### config.mk
export PLATFORM = ihp-sg13g2
export DESIGN_NAME = param_data_memory
export DESIGN_NICKNAME = d
export VERILOG_FILES = /design/src/rtl/param_data_memory_pkg.sv /design/src/rtl/param_data_memory_mem_array.sv /design/src/rtl/param_data_memory.sv
export SDC_FILE = /design/constraint.sdc
export NUM_CORES = 2
export LEC_CHECK = 0
export BUFFER_PORTS_ARGS = -buffer_cell sg13g2_buf_2
export CAP_MARGIN = 20
export CORE_MARGIN = 25
export CORE_UTILIZATION = 31
export DETAILED_ROUTE_END_ITERATION = 16
export PLACE_DENSITY = 0.44
export SLEW_MARGIN = 20
export SYNTH_ARGS = -nofsm -noshare
export SYNTH_HDL_FRONTEND = slang
export SYNTH_SLANG_ARGS = --single-unit
### constraint.sdc
create_clock -name clk -period 2.45 [get_ports clk]
set_clock_uncertainty 0.2 [all_clocks]
set_input_delay 0.1225 -clock clk [delete_from_list [all_inputs] [get_ports clk]]
set_output_delay 0.1225 -clock clk [all_outputs]
set_load 0.01 [all_outputs]
### src/rtl/param_data_memory_pkg.sv
// param_data_memory_pkg: shared FSM encoding and default sizing for param_data_memory.
package param_data_memory_pkg;
  localparam logic [0:0] ST_CLEAR = 1'b0;
  localparam logic [0:0] ST_IDLE = 1'b1;
  localparam int DEF_DATA_W = 8;
  localparam int DEF_ADDR_W = 8;
endpackage

### src/rtl/param_data_memory_mem_array.sv
// mem_array: single-write-port storage, synchronous write, combinational read, no reset.
module mem_array #(
  parameter int DATA_W = 8,
  parameter int ADDR_W = 8
) (
  input  logic              clk,
  input  logic              we,
  input  logic [ADDR_W-1:0] waddr,
  input  logic [DATA_W-1:0] wdata,
  input  logic [ADDR_W-1:0] raddr,
  output logic [DATA_W-1:0] rdata
);
  logic [DATA_W-1:0] mem [2**ADDR_W];
  always_ff @(posedge clk)
    if (we) mem[waddr] <= wdata;
  assign rdata = mem[raddr];
endmodule

### src/rtl/param_data_memory.sv
// param_data_memory: word memory with power-on/on-demand clear sweep and 1-cycle registered reads.
module param_data_memory
  import param_data_memory_pkg::*;
#(
  parameter int               DATA_W   = DEF_DATA_W,
  parameter int               ADDR_W   = DEF_ADDR_W,
  parameter logic [DATA_W-1:0] INIT_VAL = '0
) (
  input  logic              clk,
  input  logic              rst_n,
  input  logic              req,
  input  logic              we,
  input  logic [ADDR_W-1:0] addr,
  input  logic [DATA_W-1:0] wdata,
  input  logic              clr,
  output logic              ready,
  output logic              busy,
  output logic              rvalid,
  output logic [DATA_W-1:0] rdata
);
  logic [0:0]        state;
  logic [ADDR_W-1:0] cnt;
  logic [DATA_W-1:0] mem_q;
  logic              rd_go;
  logic              wr_go;
  assign busy  = state == ST_CLEAR;
  assign ready = state == ST_IDLE;
  // clr wins over a same-cycle request
  assign rd_go = ready & req & ~we & ~clr;
  assign wr_go = ready & req & we & ~clr;
  mem_array #(.DATA_W(DATA_W), .ADDR_W(ADDR_W)) u_mem (
    .clk   (clk),
    .we    (busy | wr_go),
    .waddr (busy ? cnt : addr),
    .wdata (busy ? INIT_VAL : wdata),
    .raddr (addr),
    .rdata (mem_q)
  );
  always_ff @(posedge clk or negedge rst_n)
    if (!rst_n) begin
      state  <= ST_CLEAR;
      cnt    <= '0;
      rvalid <= 1'b0;
      rdata  <= '0;
    end else begin
      rvalid <= rd_go;
      if (rd_go) rdata <= mem_q;
      if (busy) begin
        cnt <= cnt + 1'b1;
        if (cnt == {ADDR_W{1'b1}}) state <= ST_IDLE;
      end else if (clr) begin
        state <= ST_CLEAR;
        cnt   <= '0;
      end
    end
endmodule

# Word-level counts from Yosys, hierarchy flattened
# Memory sizes are Yosys's and may differ from the RTL's. A register that Yosys moved wholly into a read port is not among the register bits.
# Index checks and enable logic that the tools add are counted.
classes:
  reduce_logical: 1
  n_addsub: 1
  n_bitwise: 9
  eq_ne: 2
  n_mux: 9
op_table:
  columns: ["op", "n"]
  rows:
  - ["2-to-1 mux 8 bit", 4]
  - ["adder 8 x 1 -> 8 bit (second input constant)", 1]
  - ["== test 8 bit (second input constant)", 1]
  - ["bitwise AND 1 bit", 5]
  - ["2-to-1 mux 1 bit", 5]
  - ["inverter 1 bit", 3]
  - ["!= test 2 bit (second input constant)", 1]
  - ["logical NOT 1 bit", 1]
  - ["bitwise OR 1 bit", 1]
word_totals:
  ramBits: 2048
  elab_cells: 26
  ff_bits: 10
  inputBits: 21
  n_memories: 1
  output_inout_bits: 11
mem_list:
  columns: ["name", "depth", "width", "read_ports", "rd_clocked_by_memory_dff", "write_ports", "line", "text"]
  rows:
  - ["u_mem.mem", 256, 8, 1, 1, 1, "param_data_memory_mem_array.sv:13", "logic [DATA_W-1:0] mem [2**ADDR_W];"]

# Logic depth before layout (Yosys ltp)
depth:
  ltp_word: 6
  ltp_mapped: 13
  mapped_depth_nobuf: 7

# Hierarchy
# From an unflattened synthesis, not the netlist that was laid out.
unflattened:
  cells_unflattened: 6397
  hier_area_um2: 180335.1
by_module_without_submodules:
  columns: ["module", "area_each_um2", "n_inst", "cells_each"]
  rows:
  - ["mem_array", 178649.6, 1, 6308]
  - ["param_data_memory", 1685.6, 1, 89]

# Worst setup path before layout
# Ideal clock, no wire load.
synth_path:
  kind: "in2reg"
  start: "input port addr[2]"
  end: "register rdata[5] (read register of u_mem.mem)"
  path_buffers: 4
  stages: 9
  slack_ps: 820
  arrival_ps: 1306
  path_cell_list: "buf_8 -> buf_8 -> buf_8 -> buf_4 -> mux4_1 -> mux4_1 -> nor3_1 -> nor4_1 -> or4_1"
synth_rtl:
  columns: ["item", "line", "text"]
  rows:
  - ["start, declared", "param_data_memory.sv:13", "input logic [ADDR_W-1:0] addr,"]
  - ["end, declared", "param_data_memory.sv:19", "output logic [DATA_W-1:0] rdata"]

==> qor_table.md <==
| Quantity | Value |
| --- | --- |
| CP startpoint | addr[3] |
| Worst rel slew slack | 0.693 |
| Clock-pin slew of the registers on the worst-case setup and hold paths | 30 ps |
| Total Routed Length | 444 mm |
| Share of layout cells above drive strength 1 | 0.167 |
| Proportion of power drawn by the clock network | 0.393 |
| Horizontal die dimension | 818 um |
| Part of the total power dissipated in sequential elements | 0.542 |
| Part of the cycle the worst path needs | 0.983 |
| Vias in the first global route | 63.9k |
| Number of antenna repair diodes | 0 |
| Worst Setup End Kind | flop |
| Distinct cell type count after synthesis | 39 |
| Overall fraction of global-route tracks in use | 0.0835 |
| Internal power | 70.6 mW |
| Layout Nets | 9,330 |
| Via count | 57.3k |
| Total of endpoints with negative setup slack in the final report | 0 |
| Share of total power in combinational logic | 0.064 |
| Worst path max stage delay | 450 ps |
| Instance count of the mapped netlist | 6,419 |
| Power density normalized to cell area | 391 nW/um2 |
| RSZ-0062 raised after global routing | false |
| Cell with the most instances on the worst path | buf_2 |
| Antenna violations before repair | 10 |
| Cell row count | 202 |
| Number of design rule violations left after detail routing | 0 |
| Cell count of the worst hold path | 1 |
| Total Die Area | 669,000 um2 |
| Fraction of the yosys area taken by sequential cells | 0.554 |
| Largest fanout on the critical path | 8 |
| Clock tree from TritonCTS | built |
| VDD IR-drop max | 0.00969 V |
| Number of CTS-inserted buffers | 328 |
| Vertical die dimension | 818 um |
| Max Root-Sink Buffers | 4 |
| Arrival time at the worst endpoint | 2590 ps |
| WL/cell | 47.5 um |
| Instance area at placement | 200,000 um2 |
| Wire length of the first global-routing pass | 612 mm |
| DP Wirelength | 333 mm |
| Ys Warns | 1 |
| Worst reg-to-reg path cell count | 8 |
| P_sw | 14.6 mW |
| Number of ports placed on the die boundary | 32 |
| Post-Synthesis Mean Instance Area | 28.5 um2 |
| First-iteration detailed-routing DRC count | 2,606 |
| Tmin final | 2410 ps |
| Cell breakdown of the critical path | buf_2, dlygate4sd3_1, inv_2, buf_8, buf_2, mux2_1, o21ai_1, buf_2, nand3b_1, buf_4, a22oi_1, a22oi_1, dlygate4sd3_1 |
| Cell area after layout | 218,000 um2 |
| Clock Latency Late Sink | 510 ps |
| Post-route insts no fill | 9,353 |
| WS Path Type | in2reg |
| Area delta synth->final | 19.2% |
| Via count normalized by instance count | 6.13 |
| Highest Clock Rate | 415 MHz |
| Slowest cell on crit path | dlygate4sd3_1 |
| Deepest level of the CTS H-tree | 6 |
| Port Buffer Count | 31 |
| Post-synth design cell area | 183,000 um2 |
| Area of the core region | 586,000 um2 |
| Count of clock tree sinks | 2,066 |
| Number of antenna-violating nets in the routed design | 0 |
| Largest net degree at the start of global routing | 17 |
| Worst-margin pin slew | 769 ps |
| Min-delay src | u_mem.mem[32][0]$_DFFE_PP_ |
| Cell Count Post-Placement | 8,957 |
| Critical path startpoint category | input port |
| WP data required | 2640 ps |
| Leakage | 24,600 nW |
| Utilization after layout | 0.372 |
| Effective utilization at floorplan | 0.312 |
| Global route total overflow | 0 |
| Min-delay worst type | reg2reg |
| Root buffer cell | buf_16 |
| Placer congestion estimate | 0.484 |
| Number of failing hold endpoints at the final stage | 0 |
| Detailed Routing Iterations Pass 1 | 5 |
| Failing checks | fanout limit |
| Power, Total | 85.2 mW |
| Number of well taps | 0 |
| Leading register cell type out of synthesis | dfrbpq_1 |
| Buffer count from post-CTS setup fixing | 0 |
| Max-fanout violation count | 4 |
| Sw Ratio | 0.171 |
| Crit Reg-Reg Startpoint | ready$_DFF_PN0_ |
| Final max-slew violation count | 0 |
| Result of the run | finished with violations |
| #FFs+latches synth | 2,066 |
| Maxcap violations | 0 |
## state kept, by name, summed over array words and instances, names as in the netlist
register and cells:
cnt 8, u_mem.mem 2048, ready 1, rvalid 1, rdata 8
## area by class of cell
cell class,instances,area (um2)
Clock buffer,374,17000
Fill cell,34800,368000
Inverter,20,131
Multi-Input combinational cell,3547,68600
Sequential cell,2066,101000
Tie cell,2048,14900
Timing Repair Buffer,1298,16000
## critical path: cells and delay by family
kind / cells / cell delay (ps)
buffers and inverters: 8 / 1670
AO/OA/AOI/OAI: 3 / 450
multiplexers: 1 / 240
AND/OR/NAND/NOR: 1 / 90
## per-layer routing
layer	routed length [um]	GRT usage
Metal3	215000	0.148
Metal5	97	0
Metal4	7770	0.00255
Metal2	222000	0.186
## power groups by stage
stage	clock network, mW	logic (mW)	registers, mW
2_1_floorplan	0	4.19	46.5
5_1_grt	35.1	5.89	46.2
3_5_place_dp	0	5.49	46.5
3_3_place_gp	0	5.49	46.5
6_report	33.5	5.49	46.2
4_1_cts	33.7	5.53	46.2
## layout by cell type (no fill, tap or decap)
cell	n
dfrbpq_1	2066
tiehi	2048
mux2_1	1900
mux4_1	561
buf_1	526
buf_16	388
buf_2	305
buf_8	240
mux2_2	234
buf_4	191
nor2_2	186
nor2_1	117
nand2_1	113
o21ai_1	70
nand3_1	59
nand2b_1	51
a21oi_1	31
and2_1	30
a22oi_1	28
nand4_1	23
nor3_1	22
dlygate4sd3_1	22
or2_1	19
a221oi_1	19
a21o_1	17
nor4_1	13
nor2b_1	12
inv_1	12
nand3b_1	10
nand2_2	9
inv_2	6
xnor2_1	6
nor2b_2	4
and4_1	4
or4_1	3
inv_4	2
or3_1	2
and3_1	2
a21oi_2	1
xor2_1	1
## timing repair
action                     CTS  global route
gates resized for setup      0             3
hold endpoints to repair   285             0
hold buffers                22             0
setup endpoints to repair    0             3
## synthesized netlist by cell type (all sizes together) (17+ instances only)
cell type,instances,share of area
mux2,2134,0.21
dfrbpq,2066,0.55
buf,785,0.070
mux4,561,0.12
nor2,303,0.016
nand2,122,0.0050
o21ai,70,0.0035
nand3,59,0.0029
nand2b,51,0.0025
a21oi,32,0.0016
and2,30,0.0015
a22oi,28,0.0017
nand4,23,0.0014
nor3,22,0.0011
inv,20,0.00071
a221oi,19,0.0015
or2,19,0.00094
a21o,17,0.0012
## cells by family after synthesis
group | count (synthesis) | share of synthesized area
flops | 2066 | 0.554
simple gates | 679 | 0.0343
compound gates | 166 | 0.00945
other cells | 1 | 0.0000397
xor+xnor | 7 | 0.000556
buf+inv | 805 | 0.0707
mux | 2695 | 0.331
## final timing paths
check | slack (ps) | end
max | 40 | rdata[6]$_DFFE_PN0P_
min | 110 | u_mem.mem[32][0]$_DFFE_PP_
min reg2reg | 110 | u_mem.mem[32][0]$_DFFE_PP_
min in group asynchronous | 330 | cnt[0]$_DFFE_PN0P_
max reg2reg | 210 | u_mem.mem[14][7]$_DFFE_PP_
max in group asynchronous | 1420 | rdata[6]$_DFFE_PN0P_
## stage by stage
| stage | TNS, ps | hold WS [ps] | setup slack, ps |
|---|---|---|---|
| after detailed placement | -700 | 108 | -256 |
| after global routing | 0 | 36.1 | 25.0 |
| final | 0 | 113 | 42.7 |
| after global placement | -984 | 107 | -272 |
| after floorplan | 0 | 19.5 | 820 |
| after CTS | 0 | 9.17 | 92.6 |
Note: power is estimated with default switching activity, not from simulation.
